===== src/rtl/rgb_pwm_sched_pkg.sv =====
// Shared types and constants for the RGB PWM scheduler.
// RGB_PWM_GAMMA_EN selects the squared (gamma ~2) duty mapping; default is linear.
package rgb_pwm_sched_pkg;

    localparam int LEVEL_W = 8;
    localparam int R_HI    = 23;
    localparam int G_HI    = 15;
    localparam int B_HI    = 7;
    localparam int GNT_A   = 0;
    localparam int GNT_B   = 1;

    typedef enum logic [1:0] {
        IDLE,
        LOAD,
        WAIT_BND,
        FADE
    } state_e;

    typedef logic [LEVEL_W-1:0] level_t;

    function automatic level_t duty_of(input level_t lvl);
`ifdef RGB_PWM_GAMMA_EN
        logic [2*LEVEL_W-1:0] sq;
        sq = {{LEVEL_W{1'b0}}, lvl} * {{LEVEL_W{1'b0}}, lvl};
        return sq[2*LEVEL_W-1:LEVEL_W];
`else
        return lvl;
`endif
    endfunction

endpackage


===== src/rtl/rgb_pwm_chan.sv =====
// One colour channel: current level, fade stepper, boundary-latched duty and comparator.
module rgb_pwm_chan
    import rgb_pwm_sched_pkg::*;
(
    input  logic   clk,
    input  logic   rst_n,
    input  level_t tgt,
    input  logic   load_en,
    input  logic   step_en,
    input  logic   bnd,
    input  level_t cnt,
    output level_t cur_nxt,
    output logic   pwm
);

    level_t cur_q, cur_d;
    level_t duty_q, duty_d;

    always_comb begin
        cur_d  = cur_q;
        duty_d = duty_q;
        if (load_en) begin
            cur_d = tgt;
        end else if (step_en) begin
            if (cur_q < tgt) begin
                cur_d = cur_q + level_t'(1);
            end else if (cur_q > tgt) begin
                cur_d = cur_q - level_t'(1);
            end
        end
        // Latch from the next level so a step/fade change lands on this very boundary.
        if (bnd) begin
            duty_d = duty_of(cur_d);
        end
    end

    always_ff @(posedge clk or negedge rst_n) begin
        if (!rst_n) begin
            cur_q  <= '0;
            duty_q <= '0;
        end else begin
            cur_q  <= cur_d;
            duty_q <= duty_d;
        end
    end

    assign cur_nxt = cur_d;
    assign pwm     = (cnt < duty_q);

endmodule


===== src/rtl/rgb_pwm_sched.sv =====
// RGB LED PWM scheduler: prescaler, shared period counter, A-priority arbiter and fade FSM.
// Build option RGB_PWM_GAMMA_EN (see package) changes only the duty mapping.
module rgb_pwm_sched
    import rgb_pwm_sched_pkg::*;
#(
    parameter int unsigned PRESC    = 12,
    parameter int unsigned FADE_DIV = 4
) (
    input  logic        int_osc,
    input  logic        rstn,
    input  logic        a_valid,
    input  logic        b_valid,
    output logic        a_ready,
    output logic        b_ready,
    input  logic [23:0] a_rgb,
    input  logic [23:0] b_rgb,
    input  logic        a_fade,
    input  logic        b_fade,
    output logic        pwm_r,
    output logic        pwm_g,
    output logic        pwm_b,
    output logic        led_en,
    output logic        busy,
    output logic [1:0]  grant
);

    localparam int PW = (PRESC > 1) ? $clog2(PRESC) : 1;
    localparam int FW = (FADE_DIV > 1) ? $clog2(FADE_DIV) : 1;

    state_e          state_q, state_d;
    logic [PW-1:0]   presc_q, presc_d;
    level_t          cnt_q, cnt_d;
    logic [FW-1:0]   fcnt_q, fcnt_d;
    logic [23:0]     tgt_q, tgt_d;
    logic            fade_q, fade_d;
    logic [1:0]      grant_q, grant_d;
    logic            busy_q, busy_d;
    logic            led_en_q, led_en_d;

    logic   tick, bnd, step_pt, load_en, all_eq;
    level_t r_nxt, g_nxt, b_nxt;

    assign a_ready = (state_q == IDLE);
    assign b_ready = (state_q == IDLE) & ~a_valid;

    assign tick    = (presc_q == PW'(PRESC - 1));
    assign bnd     = tick && (cnt_q == '1);
    assign step_pt = (state_q == FADE) && bnd && (fcnt_q == FW'(FADE_DIV - 1));
    assign load_en = (state_q == WAIT_BND) && bnd;
    assign all_eq  = (r_nxt == tgt_q[R_HI -: LEVEL_W]) &&
                     (g_nxt == tgt_q[G_HI -: LEVEL_W]) &&
                     (b_nxt == tgt_q[B_HI -: LEVEL_W]);

    always_comb begin
        presc_d = tick ? '0 : presc_q + PW'(1);
        cnt_d   = tick ? cnt_q + level_t'(1) : cnt_q;
        state_d = state_q;
        fcnt_d  = fcnt_q;
        tgt_d   = tgt_q;
        fade_d  = fade_q;
        grant_d = '0;
        unique case (state_q)
            IDLE: begin
                if (a_valid) begin
                    tgt_d          = a_rgb;
                    fade_d         = a_fade;
                    grant_d[GNT_A] = 1'b1;
                    state_d        = LOAD;
                end else if (b_valid) begin
                    tgt_d          = b_rgb;
                    fade_d         = b_fade;
                    grant_d[GNT_B] = 1'b1;
                    state_d        = LOAD;
                end
            end
            LOAD: begin
                fcnt_d  = '0;
                state_d = fade_q ? FADE : WAIT_BND;
            end
            WAIT_BND: begin
                if (bnd) state_d = IDLE;
            end
            FADE: begin
                if (step_pt) begin
                    fcnt_d = '0;
                    if (all_eq) state_d = IDLE;
                end else if (bnd) begin
                    fcnt_d = fcnt_q + FW'(1);
                end
            end
        endcase
        busy_d   = (state_d != IDLE);
        led_en_d = (r_nxt != '0) || (g_nxt != '0) || (b_nxt != '0) || busy_d;
    end

    always_ff @(posedge int_osc or negedge rstn) begin
        if (!rstn) begin
            state_q  <= IDLE;
            presc_q  <= '0;
            cnt_q    <= '0;
            fcnt_q   <= '0;
            tgt_q    <= '0;
            fade_q   <= 1'b0;
            grant_q  <= '0;
            busy_q   <= 1'b0;
            led_en_q <= 1'b0;
        end else begin
            state_q  <= state_d;
            presc_q  <= presc_d;
            cnt_q    <= cnt_d;
            fcnt_q   <= fcnt_d;
            tgt_q    <= tgt_d;
            fade_q   <= fade_d;
            grant_q  <= grant_d;
            busy_q   <= busy_d;
            led_en_q <= led_en_d;
        end
    end

    rgb_pwm_chan u_chan_r (
        .clk(int_osc), .rst_n(rstn), .tgt(tgt_q[R_HI -: LEVEL_W]),
        .load_en(load_en), .step_en(step_pt), .bnd(bnd), .cnt(cnt_q),
        .cur_nxt(r_nxt), .pwm(pwm_r)
    );

    rgb_pwm_chan u_chan_g (
        .clk(int_osc), .rst_n(rstn), .tgt(tgt_q[G_HI -: LEVEL_W]),
        .load_en(load_en), .step_en(step_pt), .bnd(bnd), .cnt(cnt_q),
        .cur_nxt(g_nxt), .pwm(pwm_g)
    );

    rgb_pwm_chan u_chan_b (
        .clk(int_osc), .rst_n(rstn), .tgt(tgt_q[B_HI -: LEVEL_W]),
        .load_en(load_en), .step_en(step_pt), .bnd(bnd), .cnt(cnt_q),
        .cur_nxt(b_nxt), .pwm(pwm_b)
    );

    assign grant  = grant_q;
    assign busy   = busy_q;
    assign led_en = led_en_q;

endmodule


===== config.mk =====
export PLATFORM = asap7
export DESIGN_NAME = rgb_pwm_sched
export DESIGN_NICKNAME = d
export VERILOG_FILES = /design/src/rtl/rgb_pwm_sched_pkg.sv /design/src/rtl/rgb_pwm_chan.sv /design/src/rtl/rgb_pwm_sched.sv
export SDC_FILE = /design/constraint.sdc
export NUM_CORES = 1
export LEC_CHECK = 0
export ABC_CLOCK_PERIOD_IN_PS = 1030
export BUFFER_PORTS_ARGS = -buffer_cell BUFx2_ASAP7_75t_R
export CAP_MARGIN = 20
export CELL_PAD_IN_SITES_DETAIL_PLACEMENT = 1
export CELL_PAD_IN_SITES_GLOBAL_PLACEMENT = 1
export CORE_MARGIN = 0.75
export CORE_UTILIZATION = 40
export CORNER = TC
export DETAILED_ROUTE_END_ITERATION = 8
export PLACE_DENSITY_LB_ADDON = 0.1
export SYNTH_ARGS = -nofsm -noshare
export SYNTH_HDL_FRONTEND = slang
export SYNTH_SLANG_ARGS = --single-unit

===== constraint.sdc =====
# times in ps, capacitances in fF
create_clock -name int_osc -period 1030 [get_ports int_osc]
set_clock_uncertainty 15 [all_clocks]
set_input_delay 206 -clock int_osc [delete_from_list [all_inputs] [get_ports int_osc]]
set_output_delay 206 -clock int_osc [all_outputs]
set_load 3 [all_outputs]

===== asap7_excerpts/config.mk =====
# Some lines of asap7/config.mk
# A value set with ?= is a default, which the design's own settings replace.
export DONT_USE_CELLS          = *x1p*_ASAP7* *xp*_ASAP7*
export DONT_USE_CELLS          += SDF* ICG*
export IO_PLACER_H             ?= M4
export IO_PLACER_V             ?= M5
export PLACE_DENSITY ?= 0.60
export MIN_ROUTING_LAYER       ?= M2
export MIN_CLK_ROUTING_LAYER   ?= M4
export MAX_ROUTING_LAYER       ?= M7

===== asap7_excerpts/tech.lef =====
# Some lines of asap7/lef/asap7_tech_1x_201209.lef
LAYER M2
  TYPE ROUTING ;
  DIRECTION HORIZONTAL ;
  WIDTH 0.018 ;
  PITCH 0.045 0.036 ;
END M2
LAYER M3
  TYPE ROUTING ;
  DIRECTION VERTICAL ;
  PITCH 0.036 ;
  WIDTH 0.018 ;
END M3
LAYER M4
  TYPE ROUTING ;
  DIRECTION HORIZONTAL ;
  PITCH 0.048 ;
  WIDTH 0.024 ;
END M4
LAYER M5
  TYPE ROUTING ;
  DIRECTION VERTICAL ;
  PITCH 0.048 ;
  WIDTH 0.024 ;
END M5
LAYER M6
  TYPE ROUTING ;
  DIRECTION HORIZONTAL ;
  PITCH 0.064 ;
  WIDTH 0.032 ;
END M6
LAYER M7
  TYPE ROUTING ;
  DIRECTION VERTICAL ;
  PITCH 0.064 ;
  WIDTH 0.032 ;
  TYPE ROUTING ;
  DIRECTION VERTICAL ;
END M7
# Some lines of asap7/lef/asap7sc7p5t_28_R_1x_220121a.lef
SITE asap7sc7p5t
  CLASS CORE ;
  SIZE 0.054 BY 0.270 ;
END asap7sc7p5t

===== asap7_excerpts/setRC.tcl =====
# Some lines of asap7/setRC.tcl
# kohm/um and fF/um, for estimates until the routed wires are extracted.
set_layer_rc -layer M2 -resistance 4.62311E-02 -capacitance 1.84542E-01
set_layer_rc -layer M3 -resistance 3.63251E-02 -capacitance 1.53955E-01
set_layer_rc -layer M4 -resistance 2.03083E-02 -capacitance 1.89434E-01
set_layer_rc -layer M5 -resistance 1.93005E-02 -capacitance 1.71593E-01
set_layer_rc -layer M6 -resistance 1.18619E-02 -capacitance 1.76146E-01
set_layer_rc -layer M7 -resistance 1.25311E-02 -capacitance 1.47030E-01
set_wire_rc -signal -resistance 3.23151E-02 -capacitance 1.73323E-01
set_wire_rc -clock -resistance 5.13971E-02 -capacitance 1.44549E-01

===== asap7_excerpts/cells.lib =====
/* Parts of the Liberty data used for synthesis and timing (excerpt, values as in the source). It
   holds, for a selection of cell families, the type with the most total area after synthesis of the
   first run. Some cells of the worst setup path after layout of the first run are included. Delay
   tables are given for some arcs of that path. Where several tables fit an arc's edges, the slowest
   sets its delay; tables that set no delay on this path are left out. Further tables are examples,
   with their first few index points only. All files have the units and conditions of the first.
   Everything else is left out. */
/* asap7/lib/NLDM/asap7sc7p5t_AO_RVT_TT_nldm_211120.lib.gz */
library (asap7sc7p5t_AO_RVT_TT_nldm_211120) {
  delay_model : table_lookup;
  capacitive_load_unit (1,ff);
  leakage_power_unit : "1pW";
  time_unit : "1ps";
  voltage_unit : "1V";
  nom_temperature : 25;
  nom_voltage : 0.7;
  operating_conditions (PVT_0P7V_25C) {
    process : 1;
    temperature : 25;
    voltage : 0.7;
  }
  lu_table_template (delay_template_7x7_x1) {
    variable_1 : input_net_transition;
    variable_2 : total_output_net_capacitance;
  }
  cell (AO32x1_ASAP7_75t_R) {
    area : 0.11664;
    pin (Y) {
      direction : output;
      function : "(A1 * A2 * A3) + (B1 * B2)";
      timing () {
        related_pin : "A2";
        timing_sense : positive_unate;
        timing_type : combinational;
        when : "(A1 * A3 * B1 * !B2)";
        cell_fall (delay_template_7x7_x1) {
          index_1 ("5, 10, 20, 40, 80, 160, 320");
          index_2 ("0.72, 1.44, 2.88, 5.76, 11.52, 23.04, 46.08");
          values ( \
            "27.9101, 31.3193, 37.0162, 47.084, 66.0722, 103.543, 178.255", \
            "29.265, 32.6726, 38.382, 48.4406, 67.4479, 104.912, 179.625", \
            "31.847, 35.2684, 40.9667, 51.0312, 70.0348, 107.504, 182.214", \
            "36.9044, 40.3343, 46.0531, 56.0601, 75.1261, 112.592, 187.307", \
            "44.726, 48.3124, 54.225, 64.4389, 83.5407, 121.023, 195.726", \
            "56.2879, 60.1572, 66.3762, 76.8244, 96.0623, 133.644, 208.389", \
            "73.5703, 77.9102, 84.6239, 95.5315, 115.037, 152.609, 227.491" \
          );
        }
      }
    }
    pin (A1) {
      direction : input;
      capacitance : 0.502399;
    }
    pin (A2) {
      direction : input;
      capacitance : 0.416872;
    }
    pin (A3) {
      direction : input;
      capacitance : 0.465327;
    }
    pin (B1) {
      direction : input;
      capacitance : 0.443051;
    }
    pin (B2) {
      direction : input;
      capacitance : 0.401133;
    }
  }
}
/* asap7/lib/NLDM/asap7sc7p5t_INVBUF_RVT_TT_nldm_220122.lib.gz */
library (asap7sc7p5t_INVBUF_RVT_TT_nldm_211120) {
  cell (INVx1_ASAP7_75t_R) {
    area : 0.04374;
    leakage_power () {
      value : 51.1588;
    }
    pin (Y) {
      direction : output;
      function : "!A";
    }
    pin (A) {
      direction : input;
      capacitance : 0.619928;
    }
  }
}
/* asap7/lib/NLDM/asap7sc7p5t_OA_RVT_TT_nldm_211120.lib.gz */
library (asap7sc7p5t_OA_RVT_TT_nldm_211120) {
  cell (OA211x2_ASAP7_75t_R) {
    area : 0.11664;
    leakage_power () {
      value : 158.446;
    }
    pin (Y) {
      direction : output;
      function : "(A1 * B * C) + (A2 * B * C)";
    }
    pin (A1) {
      direction : input;
      capacitance : 0.488092;
    }
    pin (A2) {
      direction : input;
      capacitance : 0.516908;
    }
    pin (B) {
      direction : input;
      capacitance : 0.393812;
    }
    pin (C) {
      direction : input;
      capacitance : 0.404454;
    }
  }
}
/* asap7/lib/NLDM/asap7sc7p5t_SEQ_RVT_TT_nldm_220123.lib */
library (asap7sc7p5t_SEQ_RVT_TT_nldm_220123) {
  power_lut_template (passive_power_template_7x1) {
    variable_1 : input_transition_time;
  }
  cell (DFFASRHQNx1_ASAP7_75t_R) {
    area : 0.37908;
    leakage_power () {
      value : 288.555;
    }
    pin (QN) {
      direction : output;
      function : "IQN";
    }
    pin (CLK) {
      direction : input;
      capacitance : 0.462899;
      internal_power () {
        when : "(!D * !RESETN * !SETN * !QN)";
        rise_power (passive_power_template_7x1) {
          index_1 ("5, 10, 20");
          values ( \
            "0.267014, 0.264108, 0.259228" \
          );
        }
      }
    }
    pin (D) {
      direction : input;
      capacitance : 0.561679;
    }
    pin (RESETN) {
      direction : input;
      capacitance : 0.73979;
    }
    pin (SETN) {
      direction : input;
      capacitance : 1.07945;
    }
    ff (IQN,IQNN) {
      clear : "!SETN";
      clocked_on : "CLK";
      next_state : "!D";
      preset : "!RESETN";
    }
  }
}
/* asap7/lib/NLDM/asap7sc7p5t_SIMPLE_RVT_TT_nldm_211120.lib.gz */
library (asap7sc7p5t_SIMPLE_RVT_TT_nldm_211120) {
  lu_table_template (delay_template_7x7_x1) {
    variable_1 : input_net_transition;
    variable_2 : total_output_net_capacitance;
  }
  power_lut_template (power_template_7x7_x1) {
    variable_1 : input_transition_time;
    variable_2 : total_output_net_capacitance;
  }
  cell (NAND2x1_ASAP7_75t_R) {
    area : 0.08748;
    leakage_power () {
      value : 91.2355;
    }
    pin (Y) {
      direction : output;
      function : "(!A) + (!B)";
    }
    pin (A) {
      direction : input;
      capacitance : 0.990183;
    }
    pin (B) {
      direction : input;
      capacitance : 0.990331;
    }
  }
  cell (OR3x1_ASAP7_75t_R) {
    area : 0.08748;
    pin (Y) {
      direction : output;
      function : "(A) + (B) + (C)";
      timing () {
        related_pin : "C";
        timing_sense : positive_unate;
        timing_type : combinational;
        cell_fall (delay_template_7x7_x1) {
          index_1 ("5, 10, 20, 40, 80, 160, 320");
          index_2 ("0.72, 1.44, 2.88, 5.76, 11.52, 23.04, 46.08");
          values ( \
            "27.9606, 31.5357, 37.4773, 47.77, 66.8839, 104.335, 178.991", \
            "29.074, 32.6708, 38.621, 48.8835, 68.0187, 105.477, 180.134", \
            "31.1625, 34.7543, 40.6799, 50.9759, 70.111, 107.56, 182.219", \
            "34.8504, 38.4776, 44.4442, 54.7112, 73.8859, 111.315, 185.969", \
            "40.131, 43.9123, 50.0861, 60.5315, 79.814, 117.305, 191.944", \
            "47.9471, 51.9898, 58.5046, 69.3361, 88.8213, 126.511, 201.259", \
            "60.1479, 64.6324, 71.6151, 82.9485, 102.859, 140.383, 215.225" \
          );
        }
      }
    }
    pin (A) {
      direction : input;
      capacitance : 0.591509;
    }
    pin (B) {
      direction : input;
      capacitance : 0.553062;
    }
    pin (C) {
      direction : input;
      capacitance : 0.553348;
    }
  }
  cell (XNOR2x2_ASAP7_75t_R) {
    area : 0.16038;
    leakage_power () {
      value : 236.537;
    }
    pin (Y) {
      direction : output;
      function : "(A * B) + (!A * !B)";
      internal_power () {
        related_pin : "B";
        when : "!A";
        rise_power (power_template_7x7_x1) {
          index_1 ("5, 10");
          index_2 ("1.44, 2.88");
          values ( \
            "0.489691, 0.497529", \
            "0.485732, 0.493245" \
          );
        }
      }
    }
    pin (A) {
      direction : input;
      capacitance : 0.972655;
    }
    pin (B) {
      direction : input;
      capacitance : 0.940348;
    }
  }
}

---- Word level (Yosys, flattened, before mapping) ----
Index checks and enable logic that the tools add are counted.
storage, ports and cells
  flip-flop bits (word level) ............. 93
  output and inout port bits .............. 9
  input port bits ......................... 54
operators by class
  reduce and logical (&&, ||, !) cells .... 18
  add/sub/neg operators ................... 9
  magnitude comparators ................... 9
  mux-type cells .......................... 31
  bitwise gates (word level) .............. 2
  equality and inequality tests ........... 10
operators by type and width
  operator                                                             count
  8-bit 2-to-1 mux                                                     12
  8-bit less-than comparator                                           6
  24-bit 2-to-1 mux                                                    2
  8-bit by 1-bit adder with 8-bit output (second input constant)       4
  8-bit == test                                                        3
  8-bit > comparator                                                   3
  8-bit nonzero test                                                   3
  8-bit by 1-bit subtractor with 8-bit output (second input constant)  3
  2-bit 2-to-1 mux                                                     8
  8-bit == test (second input constant)                                1
  2-bit one-hot mux with 4 select lines                                1
  2-bit == test (second input constant)                                3
  1-bit logical AND                                                    6
  1-bit 2-to-1 mux                                                     6
  2-bit nonzero test                                                   3
  4-bit by 1-bit adder with 4-bit output (second input constant)       1
  4-bit == test (second input constant)                                1
  4-bit 2-to-1 mux                                                     1
  2-bit one-hot mux with 2 select lines                                1
  2-bit AND reduction                                                  2
  1-bit logical OR                                                     3
  3-bit != test (second input constant)                                1
  2-bit by 1-bit adder with 2-bit output (second input constant)       1
  2-bit by 1-bit == test with 1-bit output (second input constant)     1
  other kinds (3)                                                      3

---- Depth between registers and ports, before layout ----
Gate-level depths: netlist of the first run.
  depth after elaboration ................. 14
  depth in mapped cells ................... 14
  gate-level depth less buffers ........... 12

---- Modules after synthesis ----
A second synthesis of the first run with hierarchy kept.
second synthesis, totals
  cell total of the unflattened synthesis .. 776
  area total of the unflattened synthesis .. 105.880 µm²
by module, submodules not included
  module         instances  cells an instance  sequential area each (µm²)  area each (µm²)
  rgb_pwm_chan   3          163                6.065                       22.045
  rgb_pwm_sched  1          287                17.059                      39.745

---- Worst setup path after synthesis of the first run ----
No wires, ideal clock.
  path kind ............................... reg2reg
  start point ............................. register cnt_q[0]
  end point ............................... register led_en_q (netlist: led_en)
  period minus slack after synthesis ...... 591.8 ps
  path slack .............................. 438.2 ps
  cell stages (with the launch flop) ...... 14
  path buffers ............................ 1
  arrival ................................. 568.4 ps
  data required time ...................... 1006.5 ps
  setup time .............................. 8.5 ps
  path through ............................ DFFASRHQNx1 > OR3x1 > OR5x1 > OR5x1 > BUFx3 > OR4x1 > AOI211x1 > AO22x1 > XNOR2x2 > AO222x2 > AO211x2 > OR5x1 > OA21x2 > OR4x1
between the ends
  word-level cells in the longest chain between the ends .. 14
  elaborated cells between the ends (all ways) .. 27
  those cells by class .................... eq/ne: 4; mux: 10; reduce/logical: 13
ends and longest elaborated chain
  element                                  line                                      RTL
  from (decl)                              rgb_pwm_sched.sv:32                       level_t cnt_q, cnt_d;
  from (signal assigned)                   rgb_pwm_sched.sv:110                      cnt_q <= cnt_d;
  8-bit == test *                          rgb_pwm_sched.sv:47                       assign bnd = tick && (cnt_q == '1);
  1-bit logical AND *                      rgb_pwm_sched.sv:47
  1-bit logical AND (2 in series)          rgb_pwm_sched.sv:48                       assign step_pt = (state_q == FADE) && bnd && (fcnt_q == FW'(FADE_DIV - 1));
  8-bit 2-to-1 mux                         rgb_pwm_chan.sv:24                        end else if (step_en) begin
  8-bit 2-to-1 mux                         rgb_pwm_chan.sv:22                        if (load_en) begin
  8-bit == test, on equally long branches  rgb_pwm_sched.sv:50, rgb_pwm_sched.sv:51
  1-bit logical AND                        rgb_pwm_sched.sv:50                       assign all_eq = (r_nxt == tgt_q[R_HI -: LEVEL_W]) &&
  1-bit logical AND                        rgb_pwm_sched.sv:51                       (g_nxt == tgt_q[G_HI -: LEVEL_W]) &&
  2-bit 2-to-1 mux                         rgb_pwm_sched.sv:86                       if (all_eq) state_d = IDLE;
  2-bit 2-to-1 mux                         rgb_pwm_sched.sv:84                       if (step_pt) begin
  2-bit one-hot mux with 4 select lines *  rgb_pwm_sched.sv:62                       unique case (state_q)
  net state_d[1]                           rgb_pwm_sched.sv:30                       state_e state_q, state_d;
  2-bit nonzero test *                     rgb_pwm_sched.sv:92                       busy_d = (state_d != IDLE);
  1-bit logical OR *                       rgb_pwm_sched.sv:93                       led_en_d = (r_nxt != '0) || (g_nxt != '0) || (b_nxt != '0) || busy_d;
  net led_en_d                             rgb_pwm_sched.sv:38                       logic led_en_q, led_en_d;
  to (signal assigned)                     rgb_pwm_sched.sv:116                      led_en_q <= led_en_d;
  to (decl)                                rgb_pwm_sched.sv:38
The timed path passes the listed nets; every way through them passes the cells marked *.
A chain may end at the register's enable or synchronous reset.

---- Worst setup path in the final report of the first run ----
Same ends and word-level chain as after synthesis.

---- Use of the excerpt's cells after synthesis of the first run ----
instances and area
  cell              count  area of all instances (µm²)
  DFFASRHQNx1       93     35.254
  XNOR2x2           46     7.377
  NAND2x1           61     5.336
  OA211x2           38     4.432
  INVx1             101    4.418
  OR3x1             25     2.187
  AO32x1            5      0.583
  other types (25)  391    40.941
  total             760    100.529

---- Cell delays on the worst setup path of the routed design of the first run ----
Extracted parasitics: loads include the wires, and delays are computed at the effective capacitance, not at the whole load.
launch
  path kind ............................... reg2reg
  launch clock arrival .................... 65.6 ps
arc by arc
  cell         timing arc  transitions  wire delay to the input (ps)  input transition (ps)  fanout  load (fF)  cell delay (ps)
  DFFASRHQNx1  CLK->QN     rise->fall   0.0                           29.3                   6       4.48       82.2
  OR3x1        A->Y        fall->fall   0.1                           50.7                   3       2.70       46.2
  OR5x1        E->Y        fall->fall   0.2                           26.4                   7       5.06       69.6
  OR3x1        B->Y        fall->fall   1.1                           49.3                   6       5.00       54.1
  OR4x1        D->Y        fall->fall   0.5                           43.6                   26      21.13      112.2
  AO32x1       A2->Y       fall->fall   6.1                           163.1                  1       0.63       56.1
  OR5x1        E->Y        fall->fall   0.0                           13.8                   1       0.70       47.1
  OR3x1        C->Y        fall->fall   0.1                           15.6                   1       0.84       30.8
  OR5x1        E->Y        fall->fall   0.1                           12.7                   2       1.47       51.6
  OA21x2       A2->Y       fall->fall   0.2                           21.9                   3       1.97       30.0
  OR4x1        A->Y        fall->fall   0.2                           13.4                   1       0.73       33.3
at the end point
  arrival ................................. 687.5 ps
  data required time ...................... 1077.9 ps
  path slack .............................. 390.3 ps

==> impl_results.md, run 1 <==
* Combinational family with the most area after synthesis: compound AO/OA/AOI/OAI gates
* Status: finished, final reports clean
* CTS Buffer Depth at 2
* Share of flip-flops with an asynchronous set or reset at 1.000
* Ys flop type: DFFASRHQNx1
* PortBufs at slightly above 60
* Post-synthesis compound-gate area fraction at 0.2370
* Non-filler cells, final at 1002
* Nets at 935
* Root buffer cell: BUFx4
* Placed Instances at 986
* M2 WL at 1.028 mm
* Worst path max stage delay at 112 ps
* Share of layout cells above drive strength 1 at 0.3442
* Avg Cell Area, Syn at 0.1323 um2
* Initial DRC Count at 169
* Synthesized netlist cell count at 760
* Post-Syn Area at 100.5 um2
* CTS tree: done
* Adder-Cell Fraction of Synth Area at 0.02872
* Post-synthesis sequential area ratio at 0.3507
* Final Wtd Congestion at 0.6075
* Flops & latches, synth at 93
* Core Area at 247.8 um2
* Hold/Removal Path Class: reg -> reg
* First-pass GRT wire length at around 3.8 mm
* Cell area after layout at 111.2 um2
* Routed wire length at 2.446 mm
* Num rows at 58
* Most frequent cells in the layout: INVx1, DFFASRHQNx1, TIEHIx1
* DPL Wire Length at 1.952 mm
* Area contributors post-synth: DFFASRHQNx1, XNOR2x2, NAND2x1, OA211x2, INVx1
* Slew HR at 0.2011
* Slowest-stage cell, CP: OR4x1
* Fin util at 0.4490
* Startpoint Class: flip-flop
* M4 wire len at ~150 um
* DRC Markers at 0
* CTS hold repair buffers at 0
* Max Slew Vio Count at 0
* Maximum vdd drop at 0.5379 mV
* Multi-input logic area at approximately 57 um2
* GR Util All Layers at 0.09914
* Congestion Overflow GR at 0
* DR vias at around 7300
* Die ar. at 301.1 um2
* DR vias/cell at about 7.3
* Filler instances at 1611
* Initial Util at 0.4057
* Endpoints failing hold at 0
* Leak Pwr at between 90 and 100 nW
* Uppermost layer routed: M5
* Register area at 35.25 um2
* Critical path fanouts, max at 26
* Worst-skew pair later-pin latency at 69 ps
* Clock Sinks at 93
* Avg WL per Cell at 2.441 um
* Setup violators final at 0
* DRT Pass-1 Iters at 4
* Crit end category: flip-flop
* Critical-path cell list: OR3x1 -> OR5x1 -> OR3x1 -> OR4x1 -> AO32x1 -> OR5x1 -> OR3x1 -> OR5x1 -> OA21x2 -> OR4x1
* Number of I/O pins at 63
* Area delta synth->final at 10.66%
* Fmax at 1.563 GHz
* XOR/XNOR Fraction of Synth Area at 0.08949
* Hold slack at 46.95 ps
* H-tree depth at 3
* Worst setup path category: reg -> reg
* Post-route ant nets at 0
* Yosys warns at 1
* Most common cell after layout, fill and taps aside: INVx1
* Minimum clock period at 639.7 ps
* Vias in the first global route at ~7000
* RSZ-0062 raised after global routing: no
* Worst-path clk slew at 31 ps
* Slew @ Worst Pin at 255.6 ps
* Share of Yosys cell area claimed by the top area cell type at 0.3507
* CP Data Arrival Time at 688 ps
* CP Data Required Time at between 1000 and 1500 ps
* Max cap viols at 0
* Placed Area at 109.3 um2
* Simple-gate share of the synthesized area at 0.2161
* Number of diodes at 0
* CTS resizes at 0
* Die Wd at 17.35 um
* Synth unique cells at 32
* M3 WL at 1.224 mm
* CTS Buf Count at 9
* Synth area leader: DFFASRHQNx1
* Die Ht at between 15 and 20 um
* Setup TNS at 0 ps
* Largest net degree at the start of global routing at 53
* Fin crit share at 0.6210
* PD cells at 1682 nW/um2
* Setup repair bufs after CTS at 0
==> power breakdown <==
group          leakage, nW  switching, mW  total, mW  internal [mW]
Sequential            14.6         0.0129     0.0892         0.0764
Clock                 1.79         0.0402     0.0603         0.0201
Combinational         75.7         0.0182     0.0375         0.0192
==> final cells by class <==
| type | instances | area share |
|---|---|---|
| Tap cell | 116 | 0.03041 |
| Sequential cell | 93 | 0.3169 |
| Tie cell | 93 | 0.03657 |
| Multi-Input combinational cell | 519 | 0.5163 |
| Timing Repair Buffer | 64 | 0.04233 |
| Clock inverter | 6 | 0.008781 |
| Inverter | 101 | 0.03984 |
| Clock buffer | 10 | 0.008912 |
==> sequential cells by signal (all words and copies together) (netlist names), 8 cells and up <==
register	count
u_chan_r.cur_q	8
cnt_q	8
u_chan_b.cur_q	8
u_chan_g.cur_q	8
u_chan_g.duty_q	8
u_chan_b.duty_q	8
u_chan_r.duty_q	8
tgt_q	24
==> cell usage after synthesis (5+ instances only) <==
master	number
NOR3x1	5
AO32x1	5
AO21x1	49
OR4x1	19
BUFx2	44
OR3x1	25
INVx1	101
AND2x2	47
NAND2x1	61
AND4x1	12
OA211x2	38
AO22x1	12
MAJx2	22
OR5x1	13
AOI21x1	30
DFFASRHQNx1	93
XNOR2x2	46
OA21x2	36
AOI211x1	5
OR2x2	16
AND3x1	11
AO211x2	7
XOR2x2	9
NOR2x1	23
OAI22x1	8
OAI21x1	14
==> cell families (layout without fill, tap and decap cells) <==
logic type,count (synthesis),in the layout
AOI/OAI and AO/OA,207,207
xor gates and xnor gates,56,56
adders and majority gates,22,22
buffers and inverters,147,181
DFF,93,93
other,1,93
and+or+nand+nor,234,234
==> worst max-delay path, delay by kind of cell (launching register included) <==
| family | cells | cell delay, ps |
|---|---|---|
| DFF | 1 | 82 |
| AOI/OAI and AO/OA | 2 | 86 |
| and+or+nand+nor | 8 | 445 |
==> worst paths after layout <==
kind	startpoint	to	slack (ps)	cells past startpoint
worst max-delay path	cnt_q[0]	led_en	390	10
worst min-delay path	presc_q[0]	presc_q[0]	47	0
worst max register to register	cnt_q[0]	led_en	390	10
worst min register to register	presc_q[0]	presc_q[0]	47	0
max in group asynchronous	rstn	u_chan_b.cur_q[7]	732	2
min in group asynchronous	rstn	presc_q[3]	136	1
==> metrics by stage <==
stage / power (mW) / setup WS [ps]
finish: 0.1871 / 390.3
global route: 0.1946 / 377.7
CTS: 0.1888 / 392.6
detailed placement: 0.1292 / 396.7
global placement: 0.1284 / 407.5
floorplan: 0.1189 / 438.2
==> layer usage <==
metal / global-route usage / vias to the layer above
M1: - / 2744
M2: 0.2388 / 4191
M3: 0.2080 / 360
M4: 0.01731 / 39
M5: 0.01768 / 0
M6: 0 / 0
M7: 0 / -
(Power assumes the default switching activity.)
==> run 2, diff against run 1 <==
--- a/config.mk
+++ b/config.mk
@@ -5,7 +5,7 @@
 export SDC_FILE = /design/constraint.sdc
 export NUM_CORES = 1
 export LEC_CHECK = 0
-export ABC_CLOCK_PERIOD_IN_PS = 1030
+export ABC_CLOCK_PERIOD_IN_PS = 528
 export BUFFER_PORTS_ARGS = -buffer_cell BUFx2_ASAP7_75t_R
 export CAP_MARGIN = 20
 export CELL_PAD_IN_SITES_DETAIL_PLACEMENT = 1
==> constraint.sdc (replaced) <==
# times in ps, capacitances in fF
create_clock -name int_osc -period 528 [get_ports int_osc]
set_clock_uncertainty 15 [all_clocks]
set_input_delay 105.6 -clock int_osc [delete_from_list [all_inputs] [get_ports int_osc]]
set_output_delay 105.6 -clock int_osc [all_outputs]
set_load 3 [all_outputs]
==> impl_results.md, run 2 (synthesis results as in run 1) <==
* Startpoint Class: flip-flop (unchanged)
* Worst-skew pair later-pin latency at 71 ps (was 69 ps)
* Slew @ Worst Pin at 175.2 ps (was 255.6 ps)
* CP Data Arrival Time at 606 ps (was 688 ps)
* Nets at 1057 (was 935)
* Placed Instances at 1101 (was 986)
* Leak Pwr at 117.3 nW (was 92.12 nW)
* DRC Markers at 0 (unchanged)
* Status: complete, but fails checks (was finished, final reports clean)
* Reg power frac at 0.412 (was 0.477)
* Max cap viols at 0 (unchanged)
* Violated checks: negative setup slack
* Root buffer cell: BUFx4 (unchanged)
* Critical-path cell list: OR3x1 -> OR5x1 -> BUFx3 -> OR5x1 -> OR3x1 -> OR3x1 -> OA21x2 -> XNOR2x2 -> AO21x1 -> OR4x1 -> OR4x1 -> OR4x1 -> OR4x1 (was OR3x1 -> OR5x1 -> OR3x1 -> OR4x1 -> AO32x1 -> OR5x1 -> OR3x1 -> OR5x1 -> OA21x2 -> OR4x1)
* Sw Pwr at 150.6 uW (was 71.25 uW)
* Worst-path clk slew at 33 ps (was 31 ps)
* Minimum clock period at 556.4 ps (was 639.7 ps)
* Core Area at 247.8 um2 (unchanged)
* Crit end category: flip-flop (unchanged)
* Critical path fanouts, max at 6 (was 26)
* Post-route ant nets at 0 (unchanged)
* Worst Setup Slack, final at -28.45 ps (was 390.3 ps)
* RSZ-0062 raised after global routing: yes (was no)
* Clock power frac at 0.327 (was 0.323)
* Congestion Overflow GR at 0 (unchanged)
* Hold/Removal Path Class: in -> async (was reg -> reg)
* Comb power frac at 0.260 (was 0.200)
* PortBufs at 62 (unchanged)
* Initial Util at 0.4057 (unchanged)
* Worst path most repeated cell: OR4x1
* Setup violators final at 4 (was 0)
* GR Util All Layers at 0.1090 (was 0.09914)
* Slowest-stage cell, CP: DFFASRHQNx1 (was OR4x1)
* Vias in the first global route at 7669 (was 7020)
* H-tree depth at 3 (unchanged)
* DR vias at 7977 (was 7334)
* Die Ht at 17.35 um (unchanged)
* Number of diodes at 0 (unchanged)
* Fin util at 0.4946 (was 0.4490)
* CTS hold repair buffers at 0 (unchanged)
* Initial DRC Count at 175 (was 169)
* Maximum vdd drop at 1.275 mV (was 0.5379 mV)
* Number of I/O pins at 63 (unchanged)
* Area delta synth->final at 21.90% (was 10.66%)
* Bufs and invs on worst path at 1 (was 0)
* DR vias/cell at 7.097 (was 7.319)
* First-pass GRT wire length at 4.100 mm (was 3.767 mm)
* Largest reg by FF count: tgt_q (unchanged)
* Num rows at 58 (unchanged)
* Fmax at 1.797 GHz (was 1.563 GHz)
* CP Data Required Time at 578 ps (was 1078 ps)
* Die Wd at 17.35 um (unchanged)
* Share of layout cells above drive strength 1 at 0.4266 (was 0.3442)
* Slew HR at 0.4524 (was 0.2011)
* DPL Wire Length at 2.175 mm (was 1.952 mm)
* Non-filler cells, final at 1124 (was 1002)
* Final Wtd Congestion at 0.6634 (was 0.6075)
* CTS Buf Count at 9 (unchanged)
* DRT Pass-1 Iters at 4 (unchanged)
* Most common cell after layout, fill and taps aside: BUFx3 (was INVx1)
* Largest net degree at the start of global routing at 52 (was 53)
* Endpoints failing hold at 0 (unchanged)
* PD cells at 3171 nW/um2 (was 1682 nW/um2)
* Routed wire length at 2.680 mm (was 2.446 mm)
* Most frequent cells in the layout: BUFx3, INVx1, DFFASRHQNx1, TIEHIx1, NAND2x1 (was INVx1, DFFASRHQNx1, TIEHIx1)
* CTS Buffer Depth at 2 (unchanged)
* Avg WL per Cell at 2.384 um (was 2.441 um)
* Die ar. at 301.1 um2 (unchanged)
* Fin crit share at 1.054 (was 0.6210)
* Worst setup path category: reg -> reg (unchanged)
* Max Slew Vio Count at 0 (unchanged)
* CTS tree: done (unchanged)
* Place WS at -40.48 ps (was 396.7 ps)
* Max FFs per register at 24 (unchanged)
* Clock Sinks at 93 (unchanged)
* Net Sw Frac at 0.3876 (was 0.3809)
* Setup TNS at -59.48 ps (was 0 ps)
* P_int at 237.9 uW (was 115.7 uW)
* Crit path max-delay family: simple AND/OR/NAND/NOR gates (unchanged)
* Worst path max stage delay at 67 ps (was 112 ps)
==> run 2: cell types whose count changed in the layout (fill, tap and decap cells not counted), moves of 2 or more <==
cell    before  now
BUFx3        3  121
AND2x2      47   44
BUFx2       62   58
INVx3        3    0
INVx5        0    3
INVx8        0    2
AND2x4       0    3
BUFx6f       0    7
==> run 2: layout make-up <==
class,instances,area [um2]
Fill cell,1713,125.2
Inverter,101,4.432
Sequential cell,93,35.25
Tie cell,93,4.068
Tap cell,116,3.383
Timing Repair Buffer,186,15.83
Clock buffer,9,0.9185
Clock inverter,7,1.006
Multi-Input combinational cell,519,57.65
==> run 2: routing by layer <==
layer  vias up  wire, um  part of all wire  GRT usage
M3         364      1364              0.51     0.2333
M7           -         0                 0          0
M2        4577      1093              0.41     0.2582
M6           0         0                 0          0
M1        2989         -                 -          -
M4          47       184             0.069    0.02277
M5           0        37             0.014    0.01430
==> run 2: stage by stage <==
step	instance area [um2]	total power, mW	hold WS (ps)
2_1_floorplan	104.6	0.2319	40.65
3_3_place_gp	119.6	0.2643	45.38
3_5_place_dp	119.6	0.2657	45.72
4_1_cts	122.1	0.3914	34.15
5_1_grt	122.5	0.4038	29.46
6_report	122.5	0.3886	35.72
==> run 2: timing repair <==
action | CTS | global route
resized for setup | 3 | 9
setup buffers | 6 | 2
setup endpoints to repair | 4 | 7
endpoints found under the hold margin | 0 | 0
pin swaps | 7 | 11
==> run 2: path summary, 6_finish.rpt <==
path / start / end / slack (ps) / cells past startpoint
setup / recovery: cnt_q[1] / led_en / -28 / 13
hold / removal: rstn / u_chan_g.duty_q[3] / 36 / 1
setup reg to reg: cnt_q[1] / led_en / -28 / 13
hold reg to reg: fade_q / fade_q / 43 / 1
max in group asynchronous: rstn / u_chan_r.cur_q[1] / 353 / 2
min in group int_osc: b_valid / grant[1] / 36 / 2
==> run 2: worst reg2reg max path, delay by kind of cell (launching register included) <==
kind            cells  stage delay, ps
compound gates      2              50
xor+xnor            1              30
flops               1              67
buf+inv             1              27
simple gates        9             364
==> run 2: power groups by stage <==
stage	logic, mW	registers [mW]	clock network, mW
3_5_place_dp	0.100	0.165	0
4_1_cts	0.101	0.160	0.130
3_3_place_gp	0.0994	0.165	0
2_1_floorplan	0.0678	0.164	0
5_1_grt	0.106	0.161	0.136
6_report	0.101	0.160	0.127
==> run 3, diff against run 2 <==
--- a/config.mk
+++ b/config.mk
@@ -14,7 +14,7 @@
 export CORE_UTILIZATION = 40
 export CORNER = TC
 export DETAILED_ROUTE_END_ITERATION = 8
-export PLACE_DENSITY_LB_ADDON = 0.1
+export PLACE_DENSITY = 0.82
 export SYNTH_ARGS = -nofsm -noshare
 export SYNTH_HDL_FRONTEND = slang
 export SYNTH_SLANG_ARGS = --single-unit
==> impl_results.md, run 3 (synthesis results as in run 1) <==
* Status: complete, but fails checks (unchanged)
* Violated checks: negative setup slack (unchanged)
* Worst setup path category: reg -> reg (unchanged)
* Max Slew Vio Count at 0 (unchanged)
* RSZ-0062 raised after global routing: yes (unchanged)
* Most common cell after layout, fill and taps aside: BUFx3 (unchanged)
* DPL Wire Length at 2.031 mm (was 2.175 mm)
* Area delta synth->final at 20.13% (was 21.90%)
* Nets at 1037 (was 1057)
* Worst-skew pair later-pin latency at 69 ps (was 71 ps)
* Post-route ant nets at 0 (unchanged)
* DRT Pass-1 Iters at 4 (unchanged)
* M2 WL at 987 um (was 1.093 mm)
* Die Ht at 17.35 um (unchanged)
* H-tree depth at 3 (unchanged)
* Endpoints failing hold at 0 (unchanged)
* Maximum vdd drop at 1.178 mV (was 1.275 mV)
* Final Power at 383.7 uW (was 388.6 uW)
* Max FFs per register at 24 (unchanged)
* Fmax at 1.790 GHz (was 1.797 GHz)
* First-pass GRT wire length at 3.845 mm (was 4.100 mm)
* CTS hold repair buffers at 0 (unchanged)
* Crit path launch: cnt_q[1] (unchanged)
* Fin util at 0.4874 (was 0.4946)
* Final Wtd Congestion at 0.6369 (was 0.6634)
* Startpoint Class: flip-flop (unchanged)
* Avg WL per Cell at 2.251 um (was 2.384 um)
* Reg2reg start: cnt_q[1] (unchanged)
* Hold/Removal Path Class: in -> async (unchanged)
* Die Wd at 17.35 um (unchanged)
* CTS tree: done (unchanged)
* Critical path fanouts, max at 6 (unchanged)
* Setup violators final at 3 (was 4)
* CTS Buffer Depth at 2 (unchanged)
* CP Data Arrival Time at 606 ps (about the same)
* CTS Buf Count at 9 (unchanged)
* PortBufs at 62 (unchanged)
* Hold slack at 33.91 ps (was 35.72 ps)
* Filler instances at 1690 (was 1713)
* CP Data Required Time at 575 ps (was 578 ps)
* Initial Util at 0.4057 (unchanged)
* M4 wire len at 244 um (was 184 um)
* DR vias at 7828 (was 7977)
* Slew @ Worst Pin at 247.6 ps (was 175.2 ps)
* Most frequent cells in the layout: BUFx3, INVx1, DFFASRHQNx1, TIEHIx1, NAND2x1 (unchanged)
* Leak Pwr at 113.2 nW (was 117.3 nW)
* Core Area at 247.8 um2 (unchanged)
* Setup TNS at -57.56 ps (was -59.48 ps)
* Number of I/O pins at 63 (unchanged)
* Largest net degree at the start of global routing at 52 (unchanged)
* Uppermost layer routed: M5 (unchanged)
* Fin crit share at 1.058 (was 1.054)
* Number of diodes at 0 (unchanged)
* Root buffer cell: BUFx4 (unchanged)
* PD cells at 3177 nW/um2 (was 3171 nW/um2)
* Die ar. at 301.1 um2 (unchanged)
* GR Util All Layers at 0.1014 (was 0.1090)
* M3 WL at 1.225 mm (was 1.364 mm)
* Num rows at 58 (unchanged)
* Crit end category: flip-flop (unchanged)
* Largest reg by FF count: tgt_q (unchanged)
* Routed wire length at 2.485 mm (was 2.680 mm)
* Slew HR at 0.2262 (was 0.4524)
* Share of layout cells above drive strength 1 at 0.4140 (was 0.4266)
* DR vias/cell at 7.091 (was 7.097)
* Max cap viols at 0 (unchanged)
* Worst Setup Slack, final at -30.69 ps (was -28.45 ps)
* Worst-path clk slew at 30 ps (was 33 ps)
* Initial DRC Count at 195 (was 175)
* Congestion Overflow GR at 0 (unchanged)
* Clock Sinks at 93 (unchanged)
* DRC Markers at 0 (unchanged)
* Vias in the first global route at 7450 (was 7669)
* Minimum clock period at 558.7 ps (was 556.4 ps)
run 3: changes by cell type in the layout (fill, tap and decap cells not counted):
cell    change
BUFx10      +1
INVx6       +1
INVx5       -2
AO22x1      +1
INVx4       +1
AO22x2      -1
BUFx2       +1
BUFx3      -20
INVx8       -2
run 3: final timing paths:
check | slack [ps] | end | cells after the start
max in group asynchronous | 354 | tgt_q[4] | 2
worst min register to register | 46 | fade_q | 1
worst max-delay path | -31 | led_en | 13
worst min-delay path | 34 | u_chan_r.duty_q[7] | 1
worst max register to register | -31 | led_en | 13
min in group int_osc | 39 | grant[1] | 2
run 3: where the power goes:
part | leakage [nW] | internal [mW] | total, mW | switching [mW]
logic | 96.6 | 0.0480 | 0.0992 | 0.0511
clock network | 2.08 | 0.0465 | 0.125 | 0.0781
registers | 14.6 | 0.149 | 0.160 | 0.0110
total | 113 | 0.243 | 0.384 | 0.140
run 3: per-stage QoR:
stage,worst slack [ps],cell area [um2],cells
floorplan,-50.25,104.6,852
global placement,-26.47,117.9,1083
detailed placement,-31.69,117.9,1083
CTS,-25.64,120.2,1102
global route,-39.08,120.8,1104
finish,-30.69,120.8,1104
run 3: area by class of cell:
type	count	area (um2)	area share
Inverter	101	4.432	0.03670
Clock buffer	11	1.196	0.009900
Tap cell	116	3.383	0.02801
Tie cell	93	4.068	0.03368
Sequential cell	93	35.25	0.2919
Clock inverter	5	0.7144	0.005916
Multi-Input combinational cell	519	57.63	0.4772
Timing Repair Buffer	166	14.08	0.1166
run 3: worst max-delay path: stages (launching register included):
cell,delay (ps)
DFFASRHQNx1,66
OR3x1,36
OR5x1,50
BUFx3,27
OR4x2,57
BUFx3,31
NOR2x1,18
AO21x1,29
XNOR2x2,38
AO22x1,27
OR5x1,44
OR5x1,46
OA21x2,29
OR4x1,36
run 3: routing by layer:
layer,vias to the layer above,global-route usage
M1,2948,-
M2,4425,0.2450
M3,430,0.2094
M4,25,0.02369
M5,0,0.01592
M6,0,0
M7,-,0
run 3: timing repair:
| item | 4_1_cts | 5_1_grt |
|---|---|---|
| gates resized for setup | 3 | 9 |
| setup endpoints to repair | 5 | 7 |
| pin swaps | 5 | 6 |
| setup buffers | 3 | 3 |
